===== config.mk =====
export PLATFORM = asap7
export DESIGN_NAME = muldiv_unit
export DESIGN_NICKNAME = d
export VERILOG_FILES = /design/src/rtl/muldiv_unit.sv
export SDC_FILE = /design/constraint.sdc
export NUM_CORES = 1
export LEC_CHECK = 0
export BUFFER_PORTS_ARGS = -buffer_cell BUFx2_ASAP7_75t_R
export CAP_MARGIN = 5
export CORE_MARGIN = 1
export CORE_UTILIZATION = 55
export CORNER = TC
export CTS_BUF_LIST = BUFx8_ASAP7_75t_R
export CTS_CLUSTER_SIZE = 40
export DETAILED_ROUTE_END_ITERATION = 10
export GPL_TIMING_DRIVEN = 0
export PLACE_DENSITY = 0.78
export SLEW_MARGIN = 30
export SYNTH_ARGS = -nofsm -noshare
export SYNTH_HDL_FRONTEND = slang
export SYNTH_SLANG_ARGS = --single-unit

===== constraint.sdc =====
# times in ps, capacitances in fF
create_clock -name CLK -period 620 [get_ports CLK]
set_input_delay 124 -clock CLK [delete_from_list [all_inputs] [get_ports CLK]]
set_output_delay 124 -clock CLK [all_outputs]
set_load 0.5 [all_outputs]

===== src/rtl/muldiv_unit.sv =====
// RV32M multiply/divide unit: radix-2 iterative, 32 steps per op.
// Sign handling is done on entry (magnitudes) and exit (correction).
module muldiv_unit #(
  parameter int WIDTH = 32
) (
  input  logic             CLK,
  input  logic             RESET,
  input  logic [WIDTH-1:0] DATA1,
  input  logic [WIDTH-1:0] DATA2,
  input  logic [2:0]       FUNC,
  input  logic             START,
  input  logic             FLUSH,
  output logic [WIDTH-1:0] RESULT,
  output logic             BUSY,
  output logic             DONE
);

  localparam int W = WIDTH;

  localparam logic [1:0] S_IDLE = 2'd0;
  localparam logic [1:0] S_CALC = 2'd1;
  localparam logic [1:0] S_FIX  = 2'd2;
  localparam logic [1:0] S_DONE = 2'd3;

  logic [1:0]     state;
  logic [4:0]     cnt;
  logic [2:0]     op;
  logic           qneg;
  logic           rneg;
  logic [W-1:0]   opb;
  logic [2*W-1:0] acc;

  logic           accept;
  logic           a_sgn, b_sgn;
  logic           a_neg, b_neg;
  logic [W-1:0]   a_mag, b_mag;
  logic           dz, ovf;

  logic [W:0]     mul_sum;
  logic [W:0]     div_sh;
  logic [W:0]     div_df;
  logic           div_ge;

  logic [2*W-1:0] prod;
  logic [W-1:0]   quo, rem;
  logic [W-1:0]   sel;

  assign accept = START & ~FLUSH &
                  ((state == S_IDLE) | (state == S_DONE));

  // Div ops: signed when funct3[0]==0; mul ops per funct3 pair.
  assign a_sgn = FUNC[2] ? ~FUNC[0] : (FUNC[1:0] != 2'b11);
  assign b_sgn = FUNC[2] ? ~FUNC[0] : ~FUNC[1];
  assign a_neg = a_sgn & DATA1[W-1];
  assign b_neg = b_sgn & DATA2[W-1];
  assign a_mag = a_neg ? -DATA1 : DATA1;
  assign b_mag = b_neg ? -DATA2 : DATA2;

  assign dz  = FUNC[2] & (DATA2 == '0);
  assign ovf = FUNC[2] & ~FUNC[0] &
               (DATA1 == {1'b1, {(W-1){1'b0}}}) &
               (DATA2 == {W{1'b1}});

  assign mul_sum = {1'b0, acc[2*W-1:W]} +
                   (acc[0] ? {1'b0, opb} : '0);
  assign div_sh  = {acc[2*W-1:W], acc[W-1]};
  assign div_df  = div_sh - {1'b0, opb};
  assign div_ge  = div_sh >= {1'b0, opb};

  assign prod = qneg ? -acc : acc;
  assign quo  = qneg ? -acc[W-1:0] : acc[W-1:0];
  assign rem  = rneg ? -acc[2*W-1:W] : acc[2*W-1:W];

  // Output select from the sign-corrected product/quotient/remainder.
  always_comb begin
    sel = '0;
    unique case (1'b1)
      (op == 3'b000): sel = prod[W-1:0];
      (op[2] == 1'b0 && op != 3'b000): sel = prod[2*W-1:W];
      (op[2] == 1'b1 && op[1] == 1'b0): sel = quo;
      (op[2] == 1'b1 && op[1] == 1'b1): sel = rem;
      default: sel = '0;
    endcase
  end

  assign BUSY = (state == S_CALC) | (state == S_FIX);
  assign DONE = (state == S_DONE);

  // Control FSM and step counter; flush wins over everything.
  always_ff @(posedge CLK or negedge RESET) begin
    if (!RESET) begin
      state <= S_IDLE;
      cnt   <= '0;
    end else if (FLUSH) begin
      state <= S_IDLE;
      cnt   <= '0;
    end else begin
      unique case (state)
        S_IDLE, S_DONE: begin
          cnt <= '0;
          if (START)
            state <= (dz | ovf) ? S_FIX : S_CALC;
          else
            state <= S_IDLE;
        end
        S_CALC: begin
          cnt <= cnt + 5'd1;
          if (cnt == 5'd31)
            state <= S_FIX;
        end
        S_FIX: begin
          state <= S_DONE;
        end
        default: state <= S_IDLE;
      endcase
    end
  end

  // Operand latch on accept, then one shift-add/subtract per CALC cycle.
  always_ff @(posedge CLK or negedge RESET) begin
    if (!RESET) begin
      op   <= '0;
      qneg <= 1'b0;
      rneg <= 1'b0;
      opb  <= '0;
      acc  <= '0;
    end else if (accept) begin
      op <= FUNC;
      if (dz) begin
        qneg <= 1'b0;
        rneg <= 1'b0;
        opb  <= '0;
        acc  <= {DATA1, {W{1'b1}}};
      end else if (ovf) begin
        qneg <= 1'b0;
        rneg <= 1'b0;
        opb  <= '0;
        acc  <= {{W{1'b0}}, 1'b1, {(W-1){1'b0}}};
      end else if (FUNC[2]) begin
        qneg <= a_neg ^ b_neg;
        rneg <= a_neg;
        opb  <= b_mag;
        acc  <= {{W{1'b0}}, a_mag};
      end else begin
        qneg <= a_neg ^ b_neg;
        rneg <= 1'b0;
        opb  <= a_mag;
        acc  <= {{W{1'b0}}, b_mag};
      end
    end else if (!FLUSH && state == S_CALC) begin
      if (op[2]) begin
        if (div_ge)
          acc <= {div_df[W-1:0], acc[W-2:0], 1'b1};
        else
          acc <= {div_sh[W-1:0], acc[W-2:0], 1'b0};
      end else begin
        acc <= {mul_sum, acc[W-1:1]};
      end
    end
  end

  // Result register: loaded only in FIX, held otherwise.
  always_ff @(posedge CLK or negedge RESET) begin
    if (!RESET)
      RESULT <= '0;
    else if (!FLUSH && state == S_FIX)
      RESULT <= sel;
  end

endmodule


After elaboration in Yosys (flattened, before gate mapping). Index checks and enable logic that the tools add are counted.

Muxes and demuxes: 31. $lt $le $gt $ge: 1. Reductions and logical operators: 13. Add/sub/neg operators: 8. Eq/ne operators: 8. Bitwise gates (word level): 17.

Operator list (number): 64-bit two-way mux (6); 32-bit two-way mux (10); 32-bit negator (4); 32-bit one-hot mux with 4 select lines (1); 32-bit equality test (second input constant) (2); 64-bit negator (1); 32-bit by 32-bit adder with 33-bit output (1); 33-bit by 32-bit greater-or-equal comparator with 1-bit output (1); 32-bit zero test (1); 32-bit subtractor (1); 5-bit one-hot mux with 2 select lines (1); 1-bit bitwise AND (8); 2-bit two-way mux (4); 1-bit two-way mux (7); 2-bit one-hot mux with 3 select lines (1); 3-bit nonzero test (2); 5-bit by 1-bit adder with 5-bit output (second input constant) (1); 5-bit equality test (second input constant) (1); 1-bit logical AND (5); 5-bit two-way mux (1); 1-bit inverter (5); 2-bit equality test (second input constant) (2); 3-bit zero test (1); 3-bit != test (second input constant) (1); other kinds (8) (10).

Output and inout port bits: 34. Register bits: 140.

Logic depth before layout (Yosys ltp). Gate-level depths: netlist of the first run.

Word-level depth: 9. Depth in mapped cells: 16. Gate-level depth less buffers: 12.

Worst setup path after synthesis of the first run. No wires, ideal clock.

Path type: reg2reg. Start: reg acc[0]. End: reg acc[59]. Path buffers: 5. Cell stages (with the launch flop): 17. Arrival: 606.4 ps. Required time: 598.0 ps. Clock period less this slack: 628.4 ps. Setup slack: -8.4 ps. Cells stage by stage: DFFASRHQNx1 -> BUFx2 -> BUFx2 -> BUFx2 -> BUFx2 -> BUFx2 -> OR2x2 -> FAx1 -> OA211x2 -> OR4x1 -> AO22x1 -> AND5x1 -> OR4x1 -> OA211x2 -> XNOR2x2 -> NAND2x1 -> AO32x1.

Longest elaborated chain between the ends: 5.

Ends and longest elaborated chain: start: declaration (line 31) `logic [2*W-1:0] acc;`; start signal: assignment (line 133) `acc <= {DATA1, {W{1'b1}}};`; start signal: assignment (line 138) `acc <= {{W{1'b0}}, 1'b1, {(W-1){1'b0}}};`; start signal: assignment (line 143) `acc <= {{W{1'b0}}, a_mag};`; 32-bit two-way mux (line 65) `(acc[0] ? {1'b0, opb} : '0);`; 32-bit by 32-bit adder with 33-bit output (line 64) `assign mul_sum = {1'b0, acc[2*W-1:W]} +`; 64-bit two-way mux (line 151) `if (op[2]) begin`; 64-bit two-way mux (line 150) `end else if (!FLUSH && state == S_CALC) begin`; 64-bit two-way mux (line 127) `end else if (accept) begin`.

Every way passes these cells. The select of a mux whose other input is x is not followed. A chain may end at the register's enable or synchronous reset.

Worst setup path in the final report of the first run. Same ends and word-level chain as after synthesis.

==> run summary, run 1 <==
Status
* outcome: completed

Worst setup path
* type of the setup path with the least slack: register to register
* category of the worst setup path capture point: register
* top fanout value on the critical path: 28
* Reg2Reg Setup Slack: 21 ps
* arrival time worst endpoint: 650 ps
* startpoint of the most critical register-to-register path: acc[0]$_DFFE_PN0P_
* depth of the worst register-to-register path: 13
* capture point of the worst reg-to-reg path: acc[59]$_DFFE_PN0P_
* Critical Path Start Type: register
* required time of the critical path: 672 ps

Place
* worst setup timing slack at the placement stage: -133 ps
* number of port buffers: 102
* Final Wtd Congestion: 0.716
* Detailed Place HPWL: 7.61 mm

Logic synthesis
* async set-or-reset flop fraction in the synthesized netlist: 100%
* register bit count reported by yosys: 140
* synthesized-area fraction occupied by and/or/nand/nor cells: 24.0%
* count of unique library cells instantiated by Yosys: 42
* largest area contributor in the netlist: DFFASRHQNx1_ASAP7_75t_R
* Mapped Area: 270 um2
* top-area cell type share of the netlist area: 19.6%
* synthesized area divided by synthesized cell count: 0.121 um2
* prevailing post-synth register cell: DFFASRHQNx1_ASAP7_75t_R
* most frequently used cell type in the post-synthesis netlist: AO21x1_ASAP7_75t_R
* dominant combinational cell family by area after synthesis: compound AO/OA/AOI/OAI gates
* warnings from Yosys: 1
* leading cell types by total area after synthesis: DFFASRHQNx1_ASAP7_75t_R (20%), XNOR2x2_ASAP7_75t_R (13%), AO21x1_ASAP7_75t_R (8.5%)
* compound-gate portion of the synthesized area: 30.7%
* Syn Inst Count: 2,231
* post-synthesis share of cell area spent on xor and xnor gates: 17.1%
* area share of fa/ha/maj cells after synthesis: 1.46%
* sequential share of the synthesized area: 19.6%
* most frequent cells after synthesis: AO21x1_ASAP7_75t_R (262), XNOR2x2_ASAP7_75t_R (226), BUFx2_ASAP7_75t_R (184)

Power
* power after layout: 4060 uW
* power per cell area: 13,800 nW/um2
* largest voltage drop on the vdd net: 0.00572 V
* static leakage power: 0.222 uW

STA
* Period Utilization, post-route: 96.6%
* Worst Slack Setup Final: 21.2 ps
* maximum clock frequency: 1670 MHz
* sum of negative setup slack: 0 ps
* setup-violating endpoint count in the final report: 0
* final critical path time including I/O delays and setup: 599 ps
* relative max-transition margin: 60.5%
* pin slew with the least headroom to its limit: 127 ps
* setup skew after layout: 5.22 ps
* RSZ-0062 raised after global routing: false
* Max Transition Viols Final: 0
* count of endpoints failing hold in the final timing report: 0

GRT
* wire length of the first global-routing pass: 13.2 mm
* vias in the first global route: 21,300
* GRT Overall Usage: 18.9%
* pin count of the biggest net entering global routing: 58
* remaining global-route overflow: 0

Min path
* type of the worst min-delay path: primary input to asynchronous set/reset pin

Clocking
* hold buffer count at CTS: 0
* H-Tree Depth: 4
* clock-pin slew reported for the worst setup and hold paths after clock tree synthesis: 18 ps
* number of clock sinks: 140
* number of buffers on the longest clock path: 2
* clock buffers created by TritonCTS: 17
* clock root buffer: BUFx8_ASAP7_75t_R
* worst skew pair latency: 71 ps
* post-CTS repair timing setup buffer count: 0
* TritonCTS clock tree: done

Finish
* number of nets at the end of the flow: 2,563
* count of inserted antenna diode cells: 0
* area growth from synthesis to layout: 8.76%
* fin util: 60.8%
* proportion of layout cells with a drive suffix above 1: 43.7%

Detailed routing
* length of routed wiring on M2: 2.66 mm
* length of routed M3 wiring: 4.29 mm
* residual DRC count: 0
* Antenna Violating Nets Remaining: 0
* vias per inst: 9.53
* number of vias in the routed layout: 25,400
* violation count after the first detailed-route iteration: 782
* routed wl M4: 1.85 mm
* WL final: 9.41 mm
* iteration count of the initial detailed-routing pass: 6
* top metal layer carrying routed signals: M6
* wire length per cell: 3.53 um

Floorplan
* die footprint: 584 um2
* number of placement rows: 81
* Die X: 24.2 um
* number of ports placed on the die boundary: 105
* core area: 484 um2
* Initial Util: 55.9%
* Chip Height: 24.2 um

Flow run
* max-capacitance violation count: 0

[report_power, final]
group	leakage, uW	internal (uW)	switching (uW)
clock network	0.00583	113	121
registers	0.0243	451	108
logic	0.192	1600	1660
[worst max-delay path by stage]
stage / endpoint / slack (ps) / depth (start not counted) / from
finish: acc[59]$_DFFE_PN0P_ / 21 / 13 / acc[0]$_DFFE_PN0P_
global route: acc[59]$_DFFE_PN0P_ / 12 / 13 / acc[0]$_DFFE_PN0P_
floorplan: acc[59]$_DFFE_PN0P_ / 1 / 16 / acc[0]$_DFFE_PN0P_
detailed placement: acc[59]$_DFFE_PN0P_ / -133 / 16 / acc[0]$_DFFE_PN0P_
CTS: acc[59]$_DFFE_PN0P_ / 11 / 13 / acc[0]$_DFFE_PN0P_
global placement: acc[59]$_DFFE_PN0P_ / -132 / 16 / acc[0]$_DFFE_PN0P_
[sequential cells by signal (all words and copies together), names as in the netlist]
| register | count |
|---|---|
| RESULT | 32 |
| op | 3 |
| state | 2 |
| opb | 32 |
| acc | 64 |
| qneg | 1 |
| cnt | 5 |
| rneg | 1 |
[layout make-up]
type / instances / area, um2
clock inverter: 12 / 1.30
tie: 140 / 6.12
multi-input combinational: 1773 / 198
clock buffer: 19 / 3.32
fill: 2628 / 190
inverter: 133 / 5.82
sequential: 140 / 53.1
tap: 162 / 4.72
buffer: 181 / 13.3
timing repair buffer: 104 / 8.38
[kinds of logic (layout without fill, tap and decap cells)]
group,after synthesis,after routing
AO/OA/AOI/OAI,743,743
AND/OR/NAND/NOR,713,713
buffers and inverters,317,449
XOR/XNOR,288,288
flip-flops,140,140
adder cells (fa/ha/maj),29,29
other,1,140
[per-stage QoR]
step	instance area, um2	hold WS [ps]	cells
4_1_cts	294	49.9	2664
6_report	294	50.9	2664
2_1_floorplan	277	57.3	2370
5_1_grt	294	47.9	2664
3_5_place_dp	290	61.5	2636
3_3_place_gp	289	60.4	2634
[cell usage in the layout (no fill, tap or decap), drive strengths merged, types with 96 or more instances in the layout]
cell type  instances
BUF              304
AO21             262
XNOR2            227
AND2             179
INV              144
DFFASRHQN        140
TIEHI            140
OA21             129
NOR2             106
AND3             103
NAND2             96
[critical path, stage by stage (launching register included)]
cell and delay [ps]:
DFFASRHQNx1_ASAP7_75t_R 85, BUFx6f_ASAP7_75t_R 47, BUFx4f_ASAP7_75t_R 50, OR2x2_ASAP7_75t_R 34, FAx1_ASAP7_75t_R 32, OA211x2_ASAP7_75t_R 48
OR4x1_ASAP7_75t_R 40, AO22x1_ASAP7_75t_R 43, AND5x1_ASAP7_75t_R 38, OR4x1_ASAP7_75t_R 38, OA211x2_ASAP7_75t_R 40, XNOR2x2_ASAP7_75t_R 29
NAND2x1_ASAP7_75t_R 10, AO32x1_ASAP7_75t_R 30
[timing repair]
action | 4_1_cts | 5_1_grt
endpoints found under the setup margin | 13 | 1
gates resized for setup | 2 | 4
pin swaps | 0 | 0
[per-layer routing]
| metal | vias up | global-route usage (%) |
|---|---|---|
| M1 | 8348 | - |
| M2 | 13500 | 40.6 |
| M3 | 3120 | 36.2 |
| M4 | 419 | 8.69 |
| M5 | 24 | 7.48 |
| M6 | 0 | 0 |
| M7 | - | 0 |
Power figures use the tool's default switching activity.
==> run 2: changes to the inputs <==
--- a/config.mk
+++ b/config.mk
@@ -15,7 +15,8 @@
 export DETAILED_ROUTE_END_ITERATION = 10
 export GPL_TIMING_DRIVEN = 0
 export PLACE_DENSITY = 0.78
-export SLEW_MARGIN = 30
+export SETUP_SLACK_MARGIN = 50.0
+export SLEW_MARGIN = 20
 export SYNTH_ARGS = -nofsm -noshare
 export SYNTH_HDL_FRONTEND = slang
 export SYNTH_SLANG_ARGS = --single-unit
==> run 2 against run 1 <==
Compared with the run above:
- power rose by 1.4%
- flip-flop and latch count is the same
- worst hold slack improved by 1.7 ps
- combinational power grew 2%
- via count is 0.51% higher
- setup slack improved by 33 ps
- global-route usage up 0.33 points
- first-iteration DRC count increased by 8.2%
- register-to-register slack improved by 33 ps
- sequential power about the same
- critical path depth is 3 higher
- clock power increased by 3%
- critical path type unchanged
- critical endpoint unchanged
==> run summary, run 2 (synthesis results as in run 1) <==
Place
* Detailed Place HPWL: 7.62 mm
* dpl cells: 2,637
* Final Wtd Congestion: 0.717
* number of port buffers: 102
* DP Area: 290 um2

Detailed routing
* Antenna Violating Nets Remaining: 0
* wire length per cell: 3.55 um
* length of routed wiring on M2: 2.66 mm
* length of routed M3 wiring: 4.31 mm
* residual DRC count: 0
* routed wl M4: 1.92 mm
* WL final: 9.53 mm
* iteration count of the initial detailed-routing pass: 5
* vias per inst: 9.51
* violation count after the first detailed-route iteration: 846
* number of vias in the routed layout: 25,500

STA
* maximum clock frequency: 1770 MHz
* final critical path time including I/O delays and setup: 566 ps
* Max Transition Viols Final: 0
* pin slew with the least headroom to its limit: 125 ps
* Period Utilization, post-route: 91.3%
* sum of negative setup slack: 0 ps
* RSZ-0062 raised after global routing: false
* count of endpoints failing hold in the final timing report: 0
* Hold WS: 52.6 ps
* relative max-transition margin: 60.9%
* setup-violating endpoint count in the final report: 0
* setup skew after layout: 5.55 ps

GRT
* remaining global-route overflow: 0
* pin count of the biggest net entering global routing: 44
* wire length of the first global-routing pass: 13.4 mm
* vias in the first global route: 21,500
* GRT Overall Usage: 19.2%

Finish
* total non-filler cell area in the finished layout: 297 um2
* registers with the highest flip-flop counts: acc (64), RESULT (32), opb (32)
* Largest register FFs: 64
* number of nets at the end of the flow: 2,582
* most common cell after layout, fill and taps aside: BUFx2_ASAP7_75t_R
* top library cells by usage in the layout, fill and taps aside: BUFx2_ASAP7_75t_R (279), AO21x1_ASAP7_75t_R (262), XNOR2x2_ASAP7_75t_R (226)
* multi-input gate area in the final layout: 198 um2
* area growth from synthesis to layout: 9.88%
* Filler Cell Count: 2,626
* count of inserted antenna diode cells: 0
* final std cells w/o fill: 2,684
* proportion of layout cells with a drive suffix above 1: 44.3%
* footprint of the flip-flops and latches: 53.1 um2
* register with the most flip-flops: acc

Power
* power per cell area: 13,800 nW/um2
* largest voltage drop on the vdd net: 0.00552 V
* power after layout: 4110 uW
* static leakage power: 0.226 uW

Floorplan
* core area: 484 um2
* number of placement rows: 81
* Die X: 24.2 um
* Chip Height: 24.2 um
* number of ports placed on the die boundary: 105
* die footprint: 584 um2
* Initial Util: 55.9%

Worst setup path
* type of the setup path with the least slack: register to register
* arrival time worst endpoint: 619 ps
* Reg2Reg Setup Slack: 54 ps
* category of the worst setup path capture point: register
* Critical Path Start Type: register
* capture point of the worst reg-to-reg path: acc[59]$_DFFE_PN0P_
* required time of the critical path: 673 ps
* worst stage delay on the critical path: 65 ps
* startpoint of the most critical register-to-register path: acc[0]$_DFFE_PN0P_
* depth of the worst register-to-register path: 16
* cell type with the highest occurrence count on the critical path: BUFx12f_ASAP7_75t_R
* top fanout value on the critical path: 10
* series of cell instances along the critical path: BUFx6f > BUFx12f > BUFx12f > BUFx12f > BUFx12f > OR2x2 > FAx1 > OA211x2 > OR4x1 > AO22x2 > AND5x2 > OR4x1 > OA211x2 > XNOR2x2 > NAND2x1 > AO32x1
* Crit-path slowest cell: DFFASRHQNx1_ASAP7_75t_R

Min path
* type of the worst min-delay path: primary input to asynchronous set/reset pin

Clocking
* clock root buffer: BUFx8_ASAP7_75t_R
* H-Tree Depth: 4
* clock buffers created by TritonCTS: 17
* clock-pin slew reported for the worst setup and hold paths after clock tree synthesis: 19 ps
* number of buffers on the longest clock path: 2
* number of clock sinks: 140
* worst skew pair latency: 72 ps
* TritonCTS clock tree: done

Flow run
* max-capacitance violation count: 0

Status
* outcome: completed

run 2: changes by cell type in the layout (fill, tap and decap cells not counted), sizes merged:
cell,before,now
CKINVDC,1,2
BUF,304,324
INV,144,143
run 2: power by group:
part	switching [uW]	internal, uW	total [uW]
Combinational	1680	1640	3310
Clock	122	118	240
Sequential	106	451	557
Total	1900	2210	4110
run 2: timing repair:
item / in CTS / in global routing
setup buffers: 4 / 11
pin swaps: 4 / 8
hold buffers: 0 / 0
setup endpoints to repair: 13 / 8
gates resized for setup: 10 / 5
run 2: worst max-delay path, delay by kind of cell, from the launching register on:
kind                       cells  cell delay, ps
AOI/OAI and AO/OA              4             156
xor gates and xnor gates       1              30
adders and majority gates      1              34
buffers and inverters          5             103
DFF                            1              65
and+or+nand+nor                5             139
run 2: worst max-delay path by stage:
stage	endpoint	startpoint	slack, ps	depth (start not counted)
6_report	acc[59]$_DFFE_PN0P_	acc[0]$_DFFE_PN0P_	54	16
5_1_grt	acc[59]$_DFFE_PN0P_	acc[0]$_DFFE_PN0P_	49	16
4_1_cts	acc[59]$_DFFE_PN0P_	acc[0]$_DFFE_PN0P_	51	16
3_5_place_dp	acc[59]$_DFFE_PN0P_	acc[0]$_DFFE_PN0P_	-65	16
3_3_place_gp	acc[59]$_DFFE_PN0P_	acc[0]$_DFFE_PN0P_	-67	16
2_1_floorplan	acc[59]$_DFFE_PN0P_	acc[0]$_DFFE_PN0P_	51	16
run 2: metrics by stage:
stage / utilization, % / setup slack, ps
5_1_grt: 61.4 / 49.5
3_3_place_gp: 59.7 / -67.1
6_report: 61.4 / 54.1
4_1_cts: 61.1 / 50.6
2_1_floorplan: - / 51.2
3_5_place_dp: 59.9 / -65.2
run 2: layout make-up:
| class | count | share of cell area [%] |
|---|---|---|
| Buffer | 184 | 4.80 |
| Clock buffer | 20 | 1.18 |
| Clock inverter | 12 | 0.495 |
| Inverter | 133 | 1.97 |
| Multi-Input combinational cell | 1773 | 66.7 |
| Sequential cell | 140 | 17.9 |
| Tap cell | 162 | 1.59 |
| Tie cell | 140 | 2.06 |
| Timing Repair Buffer | 120 | 3.32 |
run 2: routing by layer:
metal | part of all wire [%] | GRT usage, % | up-vias
M3 | 45 | 36.7 | 3183
M2 | 28 | 41.4 | 13400
M4 | 20 | 8.78 | 488
M1 | - | - | 8387
M5 | 6.4 | 7.79 | 30
M6 | 0.24 | 0 | 2
M7 | 0 | 0 | -
==> run 3: changes to the inputs <==
--- a/config.mk
+++ b/config.mk
@@ -14,6 +14,7 @@
 export CTS_CLUSTER_SIZE = 40
 export DETAILED_ROUTE_END_ITERATION = 10
 export GPL_TIMING_DRIVEN = 0
+export MAX_ROUTING_LAYER = M5
 export PLACE_DENSITY = 0.78
 export SETUP_SLACK_MARGIN = 50.0
 export SLEW_MARGIN = 20
==> run 3 against run 2 <==
Compared with the run above:
- setup slack worse by 2.4 ps
- worst hold slack better by 0.20 ps
- critical endpoint unchanged
- largest power group unchanged
- via count down 1.0%
- non-clock buffer count down 7
==> run summary, run 3 (synthesis results as in run 1) <==
Status
* outcome: completed

Clocking
* worst skew pair latency: 74 ps
* number of buffers on the longest clock path: 2
* H-Tree Depth: 4
* clock-pin slew reported for the worst setup and hold paths after clock tree synthesis: 19 ps
* clock root buffer: BUFx8_ASAP7_75t_R
* TritonCTS clock tree: done
* number of clock sinks: 140
* clock buffers created by TritonCTS: 17

Detailed routing
* Antenna Violating Nets Remaining: 0
* number of vias in the routed layout: 25,300
* vias per inst: 9.44
* violation count after the first detailed-route iteration: 833
* WL final: 9.51 mm
* wire length per cell: 3.55 um
* residual DRC count: 0
* iteration count of the initial detailed-routing pass: 5

Min path
* type of the worst min-delay path: primary input to asynchronous set/reset pin

STA
* Worst Slack Setup Final: 51.6 ps
* maximum clock frequency: 1760 MHz
* sum of negative setup slack: 0 ps
* RSZ-0062 raised after global routing: true
* Max Transition Viols Final: 0
* relative max-transition margin: 59.9%
* Period Utilization, post-route: 91.7%
* pin slew with the least headroom to its limit: 128 ps
* setup-violating endpoint count in the final report: 0
* setup skew after layout: 6.76 ps
* count of endpoints failing hold in the final timing report: 0
* final critical path time including I/O delays and setup: 568 ps
* Hold WS: 52.8 ps

Finish
* area growth from synthesis to layout: 9.65%
* top library cells by usage in the layout, fill and taps aside: BUFx2_ASAP7_75t_R (279), AO21x1_ASAP7_75t_R (262), XNOR2x2_ASAP7_75t_R (226)
* Largest register FFs: 64
* number of nets at the end of the flow: 2,575
* count of inserted antenna diode cells: 0
* registers with the highest flip-flop counts: acc (64), RESULT (32), opb (32)
* register with the most flip-flops: acc
* most common cell after layout, fill and taps aside: BUFx2_ASAP7_75t_R
* proportion of layout cells with a drive suffix above 1: 44.1%
* fin util: 61.3%

Floorplan
* Die X: 24.2 um
* number of placement rows: 81
* Initial Util: 55.9%
* number of ports placed on the die boundary: 105
* Chip Height: 24.2 um
* die footprint: 584 um2
* core area: 484 um2

Flow run
* max-capacitance violation count: 0

GRT
* wire length of the first global-routing pass: 13.3 mm
* remaining global-route overflow: 0
* pin count of the biggest net entering global routing: 44
* vias in the first global route: 21,400
* GRT Overall Usage: 25.0%

Power
* power after layout: 4100 uW
* static leakage power: 0.225 uW
* largest voltage drop on the vdd net: 0.00550 V
* power per cell area: 13,800 nW/um2

Worst setup path
* series of cell instances along the critical path: BUFx6f > BUFx12f > BUFx12f > BUFx12f > BUFx12f > OR2x2 > FAx1 > OA211x2 > OR4x1 > AO22x2 > AND5x2 > OR4x1 > OA211x2 > XNOR2x2 > NAND2x1 > AO32x1
* Crit-path slowest cell: DFFASRHQNx1_ASAP7_75t_R
* cell family with the largest share of critical-path delay: compound AO/OA/AOI/OAI gates
* top fanout value on the critical path: 10
* type of the setup path with the least slack: register to register
* arrival time worst endpoint: 623 ps
* cell type with the highest occurrence count on the critical path: BUFx12f_ASAP7_75t_R
* worst stage delay on the critical path: 64 ps
* required time of the critical path: 674 ps
* category of the worst setup path capture point: register
* buffers plus inverters on the worst setup path: 5
* Critical Path Start Type: register

Place
* worst setup timing slack at the placement stage: -65.3 ps
* Detailed Place HPWL: 7.62 mm
* Final Wtd Congestion: 0.826
* number of port buffers: 102

-- run 3: cell count changes in the layout (fill, tap and decap cells not counted), sizes merged --
cell / change
BUF: -7
-- run 3: worst reg2reg max path, stage delays in order (launching register included) --
cell	delay (ps)
DFFASRHQNx1_ASAP7_75t_R	64
BUFx6f_ASAP7_75t_R	23
BUFx12f_ASAP7_75t_R	20
BUFx12f_ASAP7_75t_R	24
BUFx12f_ASAP7_75t_R	23
BUFx12f_ASAP7_75t_R	31
OR2x2_ASAP7_75t_R	25
FAx1_ASAP7_75t_R	34
OA211x2_ASAP7_75t_R	49
OR4x1_ASAP7_75t_R	41
AO22x2_ASAP7_75t_R	39
AND5x2_ASAP7_75t_R	31
OR4x1_ASAP7_75t_R	38
OA211x2_ASAP7_75t_R	41
XNOR2x2_ASAP7_75t_R	30
NAND2x1_ASAP7_75t_R	10
AO32x1_ASAP7_75t_R	28
-- run 3: layout make-up --
type                            instances  area [um2]
Tap cell                              162        4.72
Buffer                                184        14.3
Sequential cell                       140        53.1
Clock inverter                         12        1.47
Tie cell                              140        6.12
Multi-Input combinational cell       1773         198
Clock buffer                           20        3.50
Timing Repair Buffer                  113        9.26
Inverter                              133        5.85
Fill cell                            2631         188
-- run 3: final timing paths --
kind                       cells past startpoint                  end  slack, ps                from
hold / removal                                 1   cnt[0]$_DFFE_PN0P_         53               RESET
max in group asynchronous                      3  opb[23]$_DFFE_PN0P_        424               RESET
setup / recovery                              16  acc[59]$_DFFE_PN0P_         52  acc[0]$_DFFE_PN0P_
setup reg to reg                              16  acc[59]$_DFFE_PN0P_         52  acc[0]$_DFFE_PN0P_
hold reg to reg                                1   opb[0]$_DFFE_PN0P_         61  opb[0]$_DFFE_PN0P_
min in group CLK                               1   opb[0]$_DFFE_PN0P_         61  opb[0]$_DFFE_PN0P_
-- run 3: repair_timing --
item | CTS | global route
endpoints found under the setup margin | 13 | 8
setup buffers | 4 | 4
hold buffers | 0 | 0
gates resized for setup | 10 | 5
pin swaps | 4 | 7
gates cloned | 0 | 0
-- run 3: per-layer routing --
layer  global-route usage, %  vias up  wire [um]
M7                         -        -          0
M2                      41.6    13200       2680
M6                         -        0          0
M4                      8.57      493       1910
M1                         -     8373          -
M3                      36.6     3166       4300
M5                      7.87        0        615
-- run 3: power by group --
part           internal [uW]  switching [uW]
sequential               451             106
combinational           1630            1670
clock                    118             122
total                   2200            1900
-- run 3: per-stage QoR --
step | cells | area, um2
floorplan | 2370 | 277
global placement | 2634 | 289
detailed placement | 2637 | 290
CTS | 2673 | 296
global route | 2677 | 297
finish | 2677 | 297
